--- src/rtl/flags_branch_if.sv ---
// Bundles the ALU-flag, step/branch request and PC/status signals exchanged
// between the sequencer side and flags_branch_unit.
interface flags_branch_if #(
  parameter int PC_WIDTH = 8
);
  logic                zero_in;
  logic                carry_in;
  logic                flag_we;
  logic                step;
  logic                br_valid;
  logic [2:0]          br_cond;
  logic [PC_WIDTH-1:0] br_target;
  logic                halt;
  logic [PC_WIDTH-1:0] pc;
  logic                zero_flag;
  logic                carry_flag;
  logic                br_taken;
  logic                flush;
  logic                cond_err;
  logic                halted;

  modport master (
    output zero_in, carry_in, flag_we, step, br_valid, br_cond, br_target, halt,
    input  pc, zero_flag, carry_flag, br_taken, flush, cond_err, halted
  );

  modport slave (
    input  zero_in, carry_in, flag_we, step, br_valid, br_cond, br_target, halt,
    output pc, zero_flag, carry_flag, br_taken, flush, cond_err, halted
  );
endinterface

--- src/rtl/flags_branch_unit.sv ---
// Z/C flag register, program counter and branch resolver with a RUN/FLUSH/HALTED
// sequencer; a taken branch squashes the following instruction via flush.
module flags_branch_unit #(
  parameter int                  PC_WIDTH = 8,
  parameter logic [PC_WIDTH-1:0] RESET_PC = '0
) (
  input logic            clk,
  input logic            rst,
  flags_branch_if.slave  bus
);

  localparam logic [1:0] ST_RUN    = 2'd0;
  localparam logic [1:0] ST_FLUSH  = 2'd1;
  localparam logic [1:0] ST_HALTED = 2'd2;

  localparam logic [2:0] C_NONE = 3'd0;
  localparam logic [2:0] C_JMP  = 3'd1;
  localparam logic [2:0] C_JZ   = 3'd2;
  localparam logic [2:0] C_JNZ  = 3'd3;
  localparam logic [2:0] C_JC   = 3'd4;
  localparam logic [2:0] C_JNC  = 3'd5;

  logic [1:0]          state;
  logic [PC_WIDTH-1:0] pc_q;
  logic                zero_q;
  logic                carry_q;
  logic                br_taken_q;
  logic                cond_err_q;

  logic                zf_eff;
  logic                cf_eff;
  logic                cond_rsvd;
  logic                cond_hit;

  function automatic logic eval_cond(input logic [2:0] cond, input logic zf, input logic cf);
    case (cond)
      C_NONE:  eval_cond = 1'b0;
      C_JMP:   eval_cond = 1'b1;
      C_JZ:    eval_cond = zf;
      C_JNZ:   eval_cond = ~zf;
      C_JC:    eval_cond = cf;
      C_JNC:   eval_cond = ~cf;
      default: eval_cond = 1'b0;
    endcase
  endfunction

  // Flags written this cycle are forwarded so a compare-and-branch pair
  // can resolve in a single step.
  always_comb begin
    zf_eff    = bus.flag_we ? bus.zero_in  : zero_q;
    cf_eff    = bus.flag_we ? bus.carry_in : carry_q;
    cond_rsvd = (bus.br_cond > C_JNC);
    cond_hit  = eval_cond(bus.br_cond, zf_eff, cf_eff);
  end

  always_ff @(posedge clk or posedge rst) begin
    if (rst) begin
      state      <= ST_RUN;
      pc_q       <= RESET_PC;
      zero_q     <= 1'b0;
      carry_q    <= 1'b0;
      br_taken_q <= 1'b0;
      cond_err_q <= 1'b0;
    end else begin
      br_taken_q <= 1'b0;
      cond_err_q <= 1'b0;
      case (state)
        ST_RUN: begin
          if (bus.halt) begin
            state <= ST_HALTED;
          end else begin
            if (bus.flag_we) begin
              zero_q  <= bus.zero_in;
              carry_q <= bus.carry_in;
            end
            if (bus.step) begin
              if (bus.br_valid && cond_rsvd) begin
                pc_q       <= pc_q + PC_WIDTH'(1);
                cond_err_q <= 1'b1;
              end else if (bus.br_valid && cond_hit) begin
                pc_q       <= bus.br_target;
                br_taken_q <= 1'b1;
                state      <= ST_FLUSH;
              end else begin
                pc_q <= pc_q + PC_WIDTH'(1);
              end
            end
          end
        end
        ST_FLUSH:  state <= bus.halt ? ST_HALTED : ST_RUN;
        ST_HALTED: if (!bus.halt) state <= ST_RUN;
        default:   state <= ST_RUN;
      endcase
    end
  end

  assign bus.pc         = pc_q;
  assign bus.zero_flag  = zero_q;
  assign bus.carry_flag = carry_q;
  assign bus.br_taken   = br_taken_q;
  assign bus.cond_err   = cond_err_q;
  assign bus.flush      = (state == ST_FLUSH);
  assign bus.halted     = (state == ST_HALTED);

endmodule

--- src/flat_wrapper.sv ---
// flat-port wrapper written by rule: the top's interface ports become plain ports
module flags_branch_unit_flat 
#(
  parameter int                  PC_WIDTH = 8,
  parameter logic [PC_WIDTH-1:0] RESET_PC = '0
)
  (clk, rst, bus_zero_in, bus_carry_in, bus_flag_we, bus_step, bus_br_valid, bus_br_cond, bus_br_target, bus_halt, bus_pc, bus_zero_flag, bus_carry_flag, bus_br_taken, bus_flush, bus_cond_err, bus_halted);
  flags_branch_if #(.PC_WIDTH(PC_WIDTH)) bus_i ();
  input logic clk;
  input logic rst;
  input wire logic [$bits(bus_i.zero_in)-1:0] bus_zero_in;
  input wire logic [$bits(bus_i.carry_in)-1:0] bus_carry_in;
  input wire logic [$bits(bus_i.flag_we)-1:0] bus_flag_we;
  input wire logic [$bits(bus_i.step)-1:0] bus_step;
  input wire logic [$bits(bus_i.br_valid)-1:0] bus_br_valid;
  input wire logic [$bits(bus_i.br_cond)-1:0] bus_br_cond;
  input wire logic [$bits(bus_i.br_target)-1:0] bus_br_target;
  input wire logic [$bits(bus_i.halt)-1:0] bus_halt;
  output wire logic [$bits(bus_i.pc)-1:0] bus_pc;
  output wire logic [$bits(bus_i.zero_flag)-1:0] bus_zero_flag;
  output wire logic [$bits(bus_i.carry_flag)-1:0] bus_carry_flag;
  output wire logic [$bits(bus_i.br_taken)-1:0] bus_br_taken;
  output wire logic [$bits(bus_i.flush)-1:0] bus_flush;
  output wire logic [$bits(bus_i.cond_err)-1:0] bus_cond_err;
  output wire logic [$bits(bus_i.halted)-1:0] bus_halted;
  assign bus_i.zero_in = bus_zero_in;
  assign bus_i.carry_in = bus_carry_in;
  assign bus_i.flag_we = bus_flag_we;
  assign bus_i.step = bus_step;
  assign bus_i.br_valid = bus_br_valid;
  assign bus_i.br_cond = bus_br_cond;
  assign bus_i.br_target = bus_br_target;
  assign bus_i.halt = bus_halt;
  assign bus_pc = bus_i.pc;
  assign bus_zero_flag = bus_i.zero_flag;
  assign bus_carry_flag = bus_i.carry_flag;
  assign bus_br_taken = bus_i.br_taken;
  assign bus_flush = bus_i.flush;
  assign bus_cond_err = bus_i.cond_err;
  assign bus_halted = bus_i.halted;
  flags_branch_unit #(.PC_WIDTH(PC_WIDTH), .RESET_PC(RESET_PC)) u_core (.clk(clk), .rst(rst), .bus(bus_i));
endmodule
--- config.mk ---
export PLATFORM = ihp-sg13g2
export DESIGN_NAME = flags_branch_unit_flat
export DESIGN_NICKNAME = d
export VERILOG_FILES = /design/src/rtl/flags_branch_if.sv /design/src/rtl/flags_branch_unit.sv /design/src/flat_wrapper.sv
export SDC_FILE = /design/constraint.sdc
export NUM_CORES = 1
export LEC_CHECK = 0
export BUFFER_PORTS_ARGS = -buffer_cell sg13g2_buf_2
export CORE_AREA = 20 20 83 86
export CTS_BUF_LIST = sg13g2_buf_8 sg13g2_buf_16
export DETAILED_ROUTE_END_ITERATION = 16
export DIE_AREA = 0 0 103 106
export SLEW_MARGIN = 20
export SYNTH_ARGS = -nofsm -noshare
export SYNTH_HDL_FRONTEND = slang
export SYNTH_SLANG_ARGS = --single-unit
--- constraint.sdc ---
create_clock -name clk -period 0.95 [get_ports clk]
set_input_delay 0.095 -clock clk [delete_from_list [all_inputs] [get_ports clk]]
set_output_delay 0.095 -clock clk [all_outputs]
set_load 0.01 [all_outputs]
======== Yosys cells after proc, flatten, opt, wreduce, memory -nomap -nowiden ========
Index checks and enable logic that the tools add are counted.
word-level totals
  output and inout port bits .............. 14
  word-level logic and storage cells ...... 49
  register bits ........................... 14
cells by class
  reduce and logical (&&, ||, !) cells .... 6
  bitwise operators ....................... 3
  magnitude comparators ................... 1
  equal/unequal tests ..................... 11
  mux-type cells .......................... 21
  $add $sub $neg .......................... 1
operator list
  operator                                               number
  two-way mux 8 bit                                      2
  two-way mux 2 bit                                      6
  two-way mux 1 bit                                      11
  adder 8 x 1 -> 8 bit (second input constant)           1
  == test 3 x 2 -> 1 bit (second input constant)         2
  == test 3 bit (second input constant)                  2
  != test 3 bit (second input constant)                  2
  case mux 2 bit (3 select lines)                        1
  case mux 1 bit (5 select lines)                        1
  AND reduction 4 bit                                    1
  == test 3 x 1 -> 1 bit (second input constant)         1
  greater-than comparator 3 bit (second input constant)  1
  != test 3 x 2 -> 1 bit (second input constant)         1
  inverter 1 bit                                         3
  AND reduction 3 bit                                    1
  == test 2 x 1 -> 1 bit (second input constant)         1
  == test 2 bit (second input constant)                  1
  logical AND 1 bit                                      2
  zero test 2 bit                                        1
  != test 2 bit (second input constant)                  1
  AND reduction 2 bit                                    1

======== Logic depth before layout (Yosys ltp) ========
Gate-level depths: netlist of run 1.
  depth in word-level cells ............... 9
  mapped depth ............................ 6
  mapped depth without buffers ............ 5

======== Worst setup path after synthesis of run 1 ========
No wires, ideal clock.
  kind .................................... reg-to-reg
  start ................................... register u_core.carry_q (netlist: u_core.bus.carry_flag)
  end ..................................... register u_core.pc_q[5] (netlist: u_core.bus.pc[5])
  library setup time ...................... 0.121 ns
  cell stages (with the launch flop) ...... 7
  arrival ................................. 0.924 ns
  setup slack ............................. -0.095 ns
  required time ........................... 0.829 ns
  buffers on the path ..................... 1
  path through ............................ dfrbpq_1 > mux2_1 > a22oi_1 > mux2_2 > buf_8 > or4_1 > nand4_1
on the way
  word-level cells in the longest chain between the ends .. 6
ends and longest elaborated chain
  item                               RTL line                 RTL
  start, declared                    flags_branch_unit.sv:26  logic carry_q;
  start signal, assigned             flags_branch_unit.sv:74  carry_q <= bus.carry_in;
  two-way mux 1 bit *                n/a
  inverter 1 bit                     flags_branch_unit.sv:42  C_JNC: eval_cond = ~cf;
  case mux 1 bit (5 select lines) *  flags_branch_unit.sv:36  case (cond)
  logical AND 1 bit *                flags_branch_unit.sv:80  end else if (bus.br_valid && cond_hit) begin
  two-way mux 8 bit *                flags_branch_unit.sv:80
  two-way mux 8 bit *                flags_branch_unit.sv:77  if (bus.br_valid && cond_rsvd) begin
  end signal, assigned               flags_branch_unit.sv:78  pc_q <= pc_q + PC_WIDTH'(1);
  end signal, assigned               flags_branch_unit.sv:81  pc_q <= bus.br_target;
  end signal, assigned               flags_branch_unit.sv:85  pc_q <= pc_q + PC_WIDTH'(1);
  end, declared                      flags_branch_unit.sv:24  logic [PC_WIDTH-1:0] pc_q;
Mark *: on every way between the ends. The rest lies on a longest branch, timed or not.
A chain may end at the register's enable or synchronous reset.

======== Worst setup path in the final report of run 1 ========
  start ................................... register u_core.zero_q (netlist: u_core.bus.zero_flag)
  end ..................................... register u_core.pc_q[5] (netlist: u_core.bus.pc[5])
on the way
  word-level cells in the longest chain between the ends .. 6
ends and longest elaborated chain
  item                               RTL line                 RTL
  start, declared                    flags_branch_unit.sv:25  logic zero_q;
  start signal, assigned             flags_branch_unit.sv:73  zero_q <= bus.zero_in;
  two-way mux 1 bit *                n/a
  inverter 1 bit                     flags_branch_unit.sv:40  C_JNZ: eval_cond = ~zf;
  case mux 1 bit (5 select lines) *  flags_branch_unit.sv:36
  logical AND 1 bit *                flags_branch_unit.sv:80
  two-way mux 8 bit *                flags_branch_unit.sv:80
  two-way mux 8 bit *                flags_branch_unit.sv:77
Marks and branches as above.

==> flow_results.xml, run 1 <==
<?xml version="1.0" encoding="UTF-8"?>
<metrics>
  <group name="setup_path">
    <metric name="setup_slack_of_the_most_critical_reg_to_reg_path" unit="ns">-0.1</metric>
    <metric name="critPathRequiredTime" unit="ns">0.96</metric>
    <metric name="cp_capture_type" unit="">flip-flop</metric>
    <metric name="worst_ep_arrival_time" unit="ns">1.05</metric>
    <metric name="regToRegStartpoint" unit="">u_core.bus.zero_flag$_DFFE_PP0P_</metric>
    <metric name="cp-startpoint" unit="">u_core.bus.zero_flag$_DFFE_PP0P_</metric>
    <metric name="worstReg2RegEnd" unit="">u_core.bus.pc[5]$_DFFE_PP0P_</metric>
    <metric name="path_depth" unit="">6</metric>
    <metric name="critPathMaxStageDelay" unit="ns">0.23</metric>
    <metric name="critical_path.cell_chain" unit="">mux2_1 &gt; a22oi_1 &gt; mux2_2 &gt; buf_8 &gt; or4_1 &gt; nand4_1</metric>
    <metric name="path_class" unit="">reg -&gt; reg</metric>
    <metric name="critical-path-slowest-cell" unit="">mux2_2</metric>
    <metric name="number_of_buffers_and_inverters_on_the_critical_path" unit="">1</metric>
    <metric name="ff2ff_path_depth" unit="">6</metric>
    <metric name="worstPathMaxFanout" unit="">8</metric>
    <metric name="timing.critical_path.max_delay_family" unit="">multiplexers</metric>
    <metric name="crit_end" unit="">u_core.bus.pc[5]$_DFFE_PP0P_</metric>
    <metric name="setup.worst_path.start_class" unit="">flip-flop</metric>
  </group>
  <group name="run_status">
    <metric name="status" unit="">finished, violations left</metric>
    <metric name="violations" unit="">setup timing</metric>
  </group>
  <group name="clock_tree">
    <metric name="clock_latency" unit="ns">0.13</metric>
    <metric name="htree_levels" unit="">1</metric>
    <metric name="cts_max_path_buffers" unit="">2</metric>
    <metric name="cts_made_buffers" unit="">3</metric>
    <metric name="clock_tree.root_cell" unit="">buf_8</metric>
    <metric name="cts_tree" unit="">built</metric>
    <metric name="cts.hold.buffers_added" unit="">0</metric>
    <metric name="numClockSinks" unit="">14</metric>
    <metric name="clk_pin_slew_worst_paths" unit="ns">0.03</metric>
  </group>
  <group name="die">
    <metric name="full_die_area" unit="um2">10900</metric>
    <metric name="pin_count" unit="">33</metric>
    <metric name="row_count" unit="">16</metric>
    <metric name="core_area" unit="um2">3770</metric>
    <metric name="initial_utilization" unit="">0.384</metric>
    <metric name="n_tap_cell" unit="">0</metric>
    <metric name="die_x" unit="um">103</metric>
    <metric name="die_h" unit="um">106</metric>
  </group>
  <group name="timing">
    <metric name="timing_hold_violations_final" unit="">0</metric>
    <metric name="setup_repair_after_global_routing_missed_its_margin" unit="">yes</metric>
    <metric name="clock_skew" unit="ns">0.00211</metric>
    <metric name="timing.slew.headroom" unit="">0.901</metric>
    <metric name="worst_slack" unit="ns">-0.0959</metric>
    <metric name="timing.final.crit_share" unit="">1.10</metric>
    <metric name="worst_slew_pin_slew" unit="ns">0.247</metric>
    <metric name="maxClockFrequency" unit="GHz">0.956</metric>
    <metric name="min_period" unit="ns">1.05</metric>
    <metric name="drv_fanout" unit="">0</metric>
    <metric name="slew_violations" unit="">0</metric>
    <metric name="setup_viol_count_final" unit="">8</metric>
  </group>
  <group name="final_layout">
    <metric name="area_growth" unit="%">38.8</metric>
    <metric name="final_common_cell" unit="">buf_2</metric>
    <metric name="drive_gt1_frac" unit="">0.315</metric>
    <metric name="design.final.nets" unit="">166</metric>
    <metric name="final_cell_mix" unit="">buf_2, buf_1, dfrbpq_1</metric>
    <metric name="fin_util" unit="">0.533</metric>
    <metric name="final_cells" unit="">146</metric>
    <metric name="num_antenna_cells" unit="">0</metric>
  </group>
  <group name="place">
    <metric name="io_buffer_count" unit="">32</metric>
    <metric name="place_congestion" unit="">0.527</metric>
    <metric name="hpwlAfterDp" unit="um">2750</metric>
    <metric name="place.detailed.instances" unit="">139</metric>
  </group>
  <group name="yosys">
    <metric name="synth_sequential_area_ratio" unit="">0.473</metric>
    <metric name="synthDistinctLibCells" unit="">25</metric>
    <metric name="synth-warning-count" unit="">1</metric>
    <metric name="synth.ff_latch_count" unit="">14</metric>
    <metric name="syn-mean-instance-area" unit="um2">16.3</metric>
    <metric name="synth.cell_area" unit="um2">1450</metric>
    <metric name="synth_cells" unit="">89</metric>
    <metric name="synth.net_count" unit="">108</metric>
  </group>
  <group name="pwr">
    <metric name="cellPowerDensity" unit="nW/um2">769</metric>
    <metric name="ir_worst_vdd" unit="V">0.00560</metric>
    <metric name="leakage_power_of_the_design" unit="nW">121</metric>
    <metric name="report.power.total" unit="mW">1.55</metric>
  </group>
  <group name="worst_hold_path">
    <metric name="hold_path.class" unit="">in -&gt; reg</metric>
    <metric name="worst_hold_path.num_cells" unit="">3</metric>
  </group>
  <group name="global_routing">
    <metric name="first_pass_grt_wire_length" unit="um">5160</metric>
    <metric name="overflow" unit="">0</metric>
    <metric name="number_of_antenna_violations_at_the_first_check_in_global_routing" unit="">0</metric>
    <metric name="grt_max_degree" unit="">9</metric>
    <metric name="grt_util_all_layers" unit="">0.0425</metric>
    <metric name="number_of_global_route_vias_before_repair" unit="">834</metric>
  </group>
  <group name="route">
    <metric name="routed_wire_per_std_cell" unit="um">22.7</metric>
    <metric name="remaining_drc_errors" unit="">0</metric>
    <metric name="routed_via_count" unit="">852</metric>
    <metric name="post_dr_vias_cell" unit="">5.84</metric>
    <metric name="detailedRoute.firstPassIterationCount" unit="">4</metric>
    <metric name="drt_iter0_markers" unit="">61</metric>
    <metric name="postRouteWirelength" unit="um">3310</metric>
    <metric name="drt.antenna.violating_nets" unit="">0</metric>
  </group>
  <group name="flow_run">
    <metric name="max_cap_violations" unit="">0</metric>
  </group>
</metrics>
==> cell families (layout without fill, tap and decap cells) <==
logic type | count (synthesis) | in the layout | synth area share
muxes | 6 | 6 | 0.0763
and+or+nand+nor | 45 | 45 | 0.298
DFF | 14 | 14 | 0.473
buffers and inverters | 13 | 70 | 0.0676
AOI/OAI and AO/OA | 11 | 11 | 0.0851
==> what timing repair did <==
item | 4_1_cts | 5_1_grt
endpoints found under the setup margin | 9 | 10
pin swaps | 2 | 2
resized for setup | 3 | 1
setup buffers | 1 | 2
==> worst register-to-register path, stage delays in order, from the launching register on <==
cell and delay, ns:
dfrbpq_2 0.19, mux2_1 0.11, a22oi_1 0.10, mux2_2 0.23
buf_8 0.10, or4_1 0.15, nand4_1 0.04
==> flip-flops by register name, indices dropped and copies added (netlist names) <==
name                   cells
u_core.state               2
u_core.bus.carry_flag      1
u_core.bus.zero_flag       1
u_core.bus.pc              8
u_core.bus.br_taken        1
u_core.bus.cond_err        1
==> how the worst min path moves through the flow <==
| stage | endpoint | slack, ns | start |
|---|---|---|---|
| final | u_core.state[1]$_DFFE_PP0P_ | 0.12 | bus_halt |
| after global placement | u_core.state[1]$_DFFE_PP0P_ | 0.25 | bus_halt |
| after detailed placement | u_core.state[1]$_DFFE_PP0P_ | 0.25 | bus_halt |
| after floorplan | u_core.state[1]$_DFFE_PP0P_ | 0.17 | bus_halt |
| after CTS | u_core.state[1]$_DFFE_PP0P_ | 0.12 | bus_halt |
| after global routing | u_core.state[1]$_DFFE_PP0P_ | 0.13 | bus_halt |
==> per-stage QoR <==
stage / setup WS, ns / hold WS, ns / setup TNS (ns) / cell area, um2
global placement: -0.122 / 0.249 / -0.882 / 1890
global route: -0.142 / 0.126 / -1.01 / 2010
detailed placement: -0.163 / 0.252 / -1.20 / 1890
floorplan: -0.0357 / 0.174 / -0.142 / 1450
CTS: -0.0984 / 0.116 / -0.663 / 1990
finish: -0.0959 / 0.121 / -0.612 / 2010
==> layout make-up <==
type,count,area (um2)
clock inverter,1,5.44
clock buffer,3,70.8
timing repair buffer,57,524
sequential,14,689
fill,227,1760
inverter,9,49.0
multi-input combinational,62,673
==> cells in the mapped netlist, drive strengths merged <==
cell | count | area (um2)
nor2b | 2 | 18.1
a22oi | 2 | 21.7
or4 | 3 | 43.5
and3 | 1 | 12.7
a21oi | 4 | 36.3
nand4 | 4 | 43.5
nor3 | 3 | 27.2
or3 | 1 | 12.7
and2 | 4 | 36.3
nand2 | 10 | 72.6
or2 | 2 | 18.1
buf | 4 | 49.0
o21ai | 1 | 9.07
mux2 | 6 | 111
dfrbpq | 14 | 686
nand3 | 8 | 72.6
a221oi | 3 | 43.5
and4 | 1 | 14.5
inv | 9 | 49.0
a21o | 1 | 12.7
nor2 | 3 | 21.8
nand3b | 3 | 38.1
==> where the power goes <==
group,switching (mW),total [mW],internal (mW)
Sequential,0.0268,0.886,0.860
Combinational,0.134,0.284,0.149
Clock,0.141,0.378,0.237
==> routing by layer <==
layer | vias to the layer above | part of all wire | wire (um) | track usage
Metal5 | - | 0 | 0 | 0
Metal4 | 0 | 0.041 | 136 | 0
Metal3 | 36 | 0.43 | 1420 | 0.0639
Metal2 | 372 | 0.53 | 1750 | 0.114
Metal1 | 444 | - | - | -
Power figures use the tool's default switching activity.
==> run 2, diff against run 1 <==
PLACE_DENSITY = 0.77   (was unset)
==> flow_results.xml, run 2 (same netlist as run 1, synthesis figures left out) <==
<?xml version="1.0" encoding="UTF-8"?>
<metrics>
  <group name="clock_tree">
    <metric name="cts_max_path_buffers" unit="">2</metric>
    <metric name="clk_pin_slew_worst_paths" unit="ns">0.03</metric>
    <metric name="clock_tree.root_cell" unit="">buf_8</metric>
    <metric name="cts.hold.buffers_added" unit="">0</metric>
    <metric name="clock_latency" unit="ns">0.13</metric>
    <metric name="cts_made_buffers" unit="">3</metric>
    <metric name="htree_levels" unit="">1</metric>
    <metric name="numClockSinks" unit="">14</metric>
    <metric name="cts_tree" unit="">built</metric>
  </group>
  <group name="flow_run">
    <metric name="max_cap_violations" unit="">0</metric>
  </group>
  <group name="final_layout">
    <metric name="num_antenna_cells" unit="">0</metric>
    <metric name="fin_util" unit="">0.536</metric>
    <metric name="design.final.nets" unit="">166</metric>
    <metric name="post_route_design_area" unit="um2">2020</metric>
    <metric name="final_common_cell" unit="">buf_2</metric>
    <metric name="drive_gt1_frac" unit="">0.322</metric>
    <metric name="final_cell_mix" unit="">buf_2, buf_1, dfrbpq_1</metric>
    <metric name="area_growth" unit="%">39.5</metric>
    <metric name="largest_reg_flops" unit="">8</metric>
  </group>
  <group name="setup_path">
    <metric name="critical-path-slowest-cell" unit="">mux2_2</metric>
    <metric name="ff2ff_path_depth" unit="">6</metric>
    <metric name="worst_ep_arrival_time" unit="ns">1.06</metric>
    <metric name="critPathMaxStageDelay" unit="ns">0.24</metric>
    <metric name="critical_path.cell_chain" unit="">mux2_1 &gt; a22oi_1 &gt; mux2_2 &gt; buf_8 &gt; or4_1 &gt; nand4_1</metric>
    <metric name="worstPathMaxFanout" unit="">7</metric>
    <metric name="path_class" unit="">reg -&gt; reg</metric>
    <metric name="critPathRequiredTime" unit="ns">0.96</metric>
    <metric name="cp_capture_type" unit="">flip-flop</metric>
    <metric name="setup.worst_path.start_class" unit="">flip-flop</metric>
  </group>
  <group name="global_routing">
    <metric name="number_of_global_route_vias_before_repair" unit="">810</metric>
    <metric name="grt_util_all_layers" unit="">0.0459</metric>
    <metric name="first_pass_grt_wire_length" unit="um">5450</metric>
    <metric name="overflow" unit="">0</metric>
    <metric name="grt_max_degree" unit="">9</metric>
    <metric name="number_of_antenna_violations_at_the_first_check_in_global_routing" unit="">0</metric>
  </group>
  <group name="place">
    <metric name="hpwlAfterDp" unit="um">2750</metric>
    <metric name="dpl_cell_area" unit="um2">1890</metric>
    <metric name="preCtsSetupSlack" unit="ns">-0.136</metric>
    <metric name="place_congestion" unit="">0.503</metric>
    <metric name="io_buffer_count" unit="">32</metric>
  </group>
  <group name="timing">
    <metric name="setup_viol_count_final" unit="">9</metric>
    <metric name="clock_skew" unit="ns">0.00129</metric>
    <metric name="fin_tns_setup" unit="ns">-0.601</metric>
    <metric name="fin_hold_ws" unit="ns">0.120</metric>
    <metric name="maxClockFrequency" unit="GHz">0.952</metric>
    <metric name="slew_violations" unit="">0</metric>
    <metric name="timing.final.crit_share" unit="">1.11</metric>
    <metric name="worst_slack" unit="ns">-0.101</metric>
    <metric name="setup_repair_after_global_routing_missed_its_margin" unit="">yes</metric>
    <metric name="timing.slew.headroom" unit="">0.916</metric>
    <metric name="worst_slew_pin_slew" unit="ns">0.211</metric>
    <metric name="drv_fanout" unit="">0</metric>
    <metric name="min_period" unit="ns">1.05</metric>
    <metric name="timing_hold_violations_final" unit="">0</metric>
  </group>
  <group name="die">
    <metric name="initial_utilization" unit="">0.384</metric>
    <metric name="row_count" unit="">16</metric>
    <metric name="die_h" unit="um">106</metric>
    <metric name="core_area" unit="um2">3770</metric>
    <metric name="full_die_area" unit="um2">10900</metric>
    <metric name="die_x" unit="um">103</metric>
    <metric name="n_tap_cell" unit="">0</metric>
    <metric name="pin_count" unit="">33</metric>
  </group>
  <group name="route">
    <metric name="routed_wire_per_std_cell" unit="um">23.2</metric>
    <metric name="routed_via_count" unit="">809</metric>
    <metric name="dr_wl_metal4" unit="um">152</metric>
    <metric name="remaining_drc_errors" unit="">0</metric>
    <metric name="detailedRoute.firstPassIterationCount" unit="">4</metric>
    <metric name="wl_metal2" unit="um">2080</metric>
    <metric name="post_dr_vias_cell" unit="">5.54</metric>
    <metric name="drt.antenna.violating_nets" unit="">0</metric>
    <metric name="drt_iter0_markers" unit="">63</metric>
    <metric name="postRouteWirelength" unit="um">3380</metric>
    <metric name="route.metal3.wl" unit="um">1150</metric>
  </group>
  <group name="run_status">
    <metric name="violations" unit="">setup timing</metric>
    <metric name="status" unit="">finished, violations left</metric>
  </group>
  <group name="worst_hold_path">
    <metric name="worst_hold_path.num_cells" unit="">3</metric>
    <metric name="hold_path.class" unit="">in -&gt; reg</metric>
  </group>
  <group name="pwr">
    <metric name="leakage_power_of_the_design" unit="nW">117</metric>
    <metric name="ir_worst_vdd" unit="V">0.00582</metric>
    <metric name="cellPowerDensity" unit="nW/um2">768</metric>
  </group>
</metrics>
[run 2: cell types whose count changed in the layout (fill, tap and decap cells not counted)]
cell,previous run,this run
buf_2,35,34
a21oi_2,0,1
buf_4,2,3
a21oi_1,4,3
[run 2: through the flow]
stage	std cells	power, mW
detailed placement	138	1.17
global placement	138	1.15
finish	146	1.55
CTS	145	1.55
floorplan	89	1.03
global route	146	1.62
[run 2: final cells by class]
type,instances,area [um2]
fillers,237,1750
flip-flops and latches,14,689
multi-input cells,62,679
repair buffers,57,530
clock buffers,3,70.8
inverters,9,49.0
clock inverters,1,5.44
[run 2: final timing paths]
check	startpoint	endpoint	slack [ns]
min in group asynchronous	rst	u_core.bus.pc[2]$_DFFE_PP0P_	0.34
max in group asynchronous	rst	u_core.bus.pc[7]$_DFFE_PP0P_	0.49
worst min register to register	u_core.bus.pc[4]$_DFFE_PP0P_	u_core.bus.pc[4]$_DFFE_PP0P_	0.36
worst max-delay path	u_core.bus.carry_flag$_DFFE_PP0P_	u_core.bus.pc[6]$_DFFE_PP0P_	-0.10
worst min-delay path	bus_halt	u_core.state[1]$_DFFE_PP0P_	0.12
worst max register to register	u_core.bus.carry_flag$_DFFE_PP0P_	u_core.bus.pc[6]$_DFFE_PP0P_	-0.10
[run 2: what timing repair did]
action	in CTS	in global routing
setup endpoints to repair	8	10
setup buffers	3	1
resized for setup	3	2
pin swaps	5	0
[run 2: layer usage]
metal | part of all wire | GRT usage
Metal4 | 0.045 | 0
Metal3 | 0.34 | 0.0566
Metal2 | 0.61 | 0.140
Metal5 | 0 | 0
[run 2: critical path, delay by kind of cell, from the launching register on]
family                 cells  cell delay (ns)
AOI/OAI and AO/OA          1             0.09
muxes                      2             0.35
buffers and inverters      1             0.10
and+or+nand+nor            2             0.22
DFF                        1             0.18
[run 2: where the power goes]
part           internal, mW  total (mW)  switching (mW)
Sequential            0.860       0.885          0.0256
Combinational         0.151       0.288           0.137
Clock                 0.237       0.380           0.143
==> run 3, diff against run 2 <==
CELL_PAD_IN_SITES_DETAIL_PLACEMENT = 1   (was unset)
CELL_PAD_IN_SITES_GLOBAL_PLACEMENT = 1   (was unset)
CORE_AREA = unset   (was 20 20 83 86)
CORE_MARGIN = 20   (was unset)
CORE_UTILIZATION = 34   (was unset)
DIE_AREA = unset   (was 0 0 103 106)
PLACE_DENSITY = 0.86   (was 0.77)
==> flow_results.xml, run 3 (same netlist as run 1, synthesis figures left out) <==
<?xml version="1.0" encoding="UTF-8"?>
<metrics>
  <group name="timing">
    <metric name="min_period" unit="ns">1.04</metric>
    <metric name="timing.slew.headroom" unit="">0.903</metric>
    <metric name="clock_skew" unit="ns">0.000440</metric>
    <metric name="timing.final.crit_share" unit="">1.10</metric>
    <metric name="slew_violations" unit="">0</metric>
    <metric name="worst_slack" unit="ns">-0.0924</metric>
    <metric name="setup_viol_count_final" unit="">8</metric>
    <metric name="drv_fanout" unit="">0</metric>
    <metric name="setup_repair_after_global_routing_missed_its_margin" unit="">yes</metric>
    <metric name="worst_slew_pin_slew" unit="ns">0.244</metric>
    <metric name="timing_hold_violations_final" unit="">0</metric>
    <metric name="maxClockFrequency" unit="GHz">0.959</metric>
  </group>
  <group name="die">
    <metric name="row_count" unit="">16</metric>
    <metric name="core_area" unit="um2">3920</metric>
    <metric name="die_h" unit="um">105</metric>
    <metric name="die_x" unit="um">105</metric>
    <metric name="full_die_area" unit="um2">11100</metric>
    <metric name="pin_count" unit="">33</metric>
    <metric name="n_tap_cell" unit="">0</metric>
    <metric name="initial_utilization" unit="">0.370</metric>
  </group>
  <group name="clock_tree">
    <metric name="clock_latency" unit="ns">0.13</metric>
    <metric name="cts_tree" unit="">built</metric>
    <metric name="numClockSinks" unit="">14</metric>
    <metric name="cts.hold.buffers_added" unit="">0</metric>
    <metric name="cts_made_buffers" unit="">3</metric>
    <metric name="cts_max_path_buffers" unit="">2</metric>
    <metric name="htree_levels" unit="">1</metric>
    <metric name="clock_tree.root_cell" unit="">buf_8</metric>
    <metric name="clk_pin_slew_worst_paths" unit="ns">0.03</metric>
  </group>
  <group name="setup_path">
    <metric name="critPathMaxStageDelay" unit="ns">0.25</metric>
    <metric name="worstPathMaxFanout" unit="">8</metric>
    <metric name="path_class" unit="">reg -&gt; reg</metric>
    <metric name="ff2ff_path_depth" unit="">6</metric>
    <metric name="setup_slack_of_the_most_critical_reg_to_reg_path" unit="ns">-0.09</metric>
    <metric name="critical-path-slowest-cell" unit="">mux2_2</metric>
    <metric name="regToRegStartpoint" unit="">u_core.bus.carry_flag$_DFFE_PP0P_</metric>
    <metric name="cp_capture_type" unit="">flip-flop</metric>
    <metric name="critPathRequiredTime" unit="ns">0.96</metric>
    <metric name="worst_ep_arrival_time" unit="ns">1.05</metric>
    <metric name="setup.worst_path.start_class" unit="">flip-flop</metric>
    <metric name="critical_path.cell_chain" unit="">mux2_1 &gt; a22oi_1 &gt; mux2_2 &gt; buf_2 &gt; or4_1 &gt; nand4_1</metric>
    <metric name="worstReg2RegEnd" unit="">u_core.bus.pc[6]$_DFFE_PP0P_</metric>
  </group>
  <group name="final_layout">
    <metric name="design.final.nets" unit="">166</metric>
    <metric name="multiInputGateArea" unit="um2">673</metric>
    <metric name="num_antenna_cells" unit="">0</metric>
    <metric name="largest_reg_flops" unit="">8</metric>
    <metric name="area_growth" unit="%">38.2</metric>
    <metric name="footprint_of_the_flip_flops_and_latches" unit="um2">689</metric>
    <metric name="final_common_cell" unit="">buf_2</metric>
    <metric name="final_cells" unit="">146</metric>
    <metric name="final_cell_mix" unit="">buf_2, buf_1, dfrbpq_1</metric>
    <metric name="n_fill_cell" unit="">291</metric>
    <metric name="drive_gt1_frac" unit="">0.315</metric>
  </group>
  <group name="flow_run">
    <metric name="max_cap_violations" unit="">0</metric>
  </group>
  <group name="route">
    <metric name="remaining_drc_errors" unit="">0</metric>
    <metric name="post_dr_vias_cell" unit="">5.75</metric>
    <metric name="drt.antenna.violating_nets" unit="">0</metric>
    <metric name="wl_metal2" unit="um">2200</metric>
    <metric name="dr_wl_metal4" unit="um">123</metric>
    <metric name="detailedRoute.firstPassIterationCount" unit="">4</metric>
    <metric name="routed_via_count" unit="">840</metric>
    <metric name="postRouteWirelength" unit="um">3710</metric>
    <metric name="routed_wire_per_std_cell" unit="um">25.4</metric>
    <metric name="route.metal3.wl" unit="um">1390</metric>
    <metric name="drt_iter0_markers" unit="">60</metric>
  </group>
  <group name="global_routing">
    <metric name="number_of_global_route_vias_before_repair" unit="">915</metric>
    <metric name="grt_max_degree" unit="">9</metric>
    <metric name="number_of_antenna_violations_at_the_first_check_in_global_routing" unit="">0</metric>
    <metric name="first_pass_grt_wire_length" unit="um">6060</metric>
    <metric name="overflow" unit="">0</metric>
    <metric name="grt_util_all_layers" unit="">0.0511</metric>
  </group>
  <group name="run_status">
    <metric name="status" unit="">finished, violations left</metric>
    <metric name="violations" unit="">setup timing</metric>
  </group>
  <group name="pwr">
    <metric name="report.power.total" unit="mW">1.55</metric>
    <metric name="ir_worst_vdd" unit="V">0.00636</metric>
    <metric name="leakage_power_of_the_design" unit="nW">114</metric>
    <metric name="cellPowerDensity" unit="nW/um2">772</metric>
  </group>
  <group name="place">
    <metric name="place_congestion" unit="">0.507</metric>
    <metric name="place.detailed.instances" unit="">141</metric>
    <metric name="hpwlAfterDp" unit="um">3060</metric>
    <metric name="io_buffer_count" unit="">32</metric>
  </group>
  <group name="worst_hold_path">
    <metric name="whs_endpoint" unit="">u_core.state[1]$_DFFE_PP0P_</metric>
    <metric name="worstHoldStart" unit="">bus_halt</metric>
    <metric name="hold_path.class" unit="">in -&gt; reg</metric>
    <metric name="worst_hold_path.num_cells" unit="">3</metric>
  </group>
</metrics>
[run 3: per-stage QoR]
| step | worst slack (ns) | instance area (um2) | utilization | setup TNS [ns] | hold WS [ns] |
|---|---|---|---|---|---|
| after floorplan | -0.0357 | 1450 | - | -0.142 | 0.174 |
| after global placement | -0.105 | 1910 | 0.487 | -0.759 | 0.246 |
| after detailed placement | -0.149 | 1910 | 0.487 | -1.11 | 0.256 |
| after CTS | -0.0972 | 2000 | 0.511 | -0.640 | 0.120 |
| after global routing | -0.161 | 2000 | 0.511 | -1.26 | 0.124 |
| final | -0.0924 | 2000 | 0.511 | -0.602 | 0.124 |
[run 3: power breakdown]
group	internal (mW)	switching, mW
clock	0.237	0.144
combinational	0.144	0.137
sequential	0.860	0.0254
[run 3: worst max-delay path by stage]
stage / from / endpoint / slack [ns] / cells after the start
5_1_grt: u_core.bus.carry_flag$_DFFE_PP0P_ / u_core.bus.pc[4]$_DFFE_PP0P_ / -0.16 / 6
2_1_floorplan: u_core.bus.zero_flag$_DFFE_PP0P_ / u_core.bus.pc[4]$_DFFE_PP0P_ / -0.04 / 6
3_5_place_dp: bus_flag_we / u_core.bus.pc[7]$_DFFE_PP0P_ / -0.15 / 7
6_report: u_core.bus.carry_flag$_DFFE_PP0P_ / u_core.bus.pc[6]$_DFFE_PP0P_ / -0.09 / 6
4_1_cts: u_core.bus.carry_flag$_DFFE_PP0P_ / u_core.bus.pc[6]$_DFFE_PP0P_ / -0.1 / 6
3_3_place_gp: bus_flag_we / u_core.bus.pc[6]$_DFFE_PP0P_ / -0.11 / 7
[run 3: area by class of cell]
type,count,area share
Clock buffer,3,0.0353
Inverter,9,0.0245
Clock inverter,1,0.00272
Multi-Input combinational cell,62,0.336
Sequential cell,14,0.344
Timing Repair Buffer,57,0.257
[run 3: timing repair]
item                       CTS  global route
setup buffers                1             0
setup endpoints to repair   10            10
resized for setup            4             0
pin swaps                    3             0
[run 3: layer usage]
metal,vias up,part of all wire,GRT usage
Metal5,-,0,0
Metal4,0,0.033,0
Metal3,24,0.37,0.0664
Metal2,375,0.59,0.150
Metal1,441,-,-
[run 3: worst max-delay path, delay by kind of cell, from the launching register on]
family                 cells  cell delay [ns]
buffers and inverters      1             0.10
muxes                      2             0.36
DFF                        1             0.18
and+or+nand+nor            2             0.19
AOI/OAI and AO/OA          1             0.09
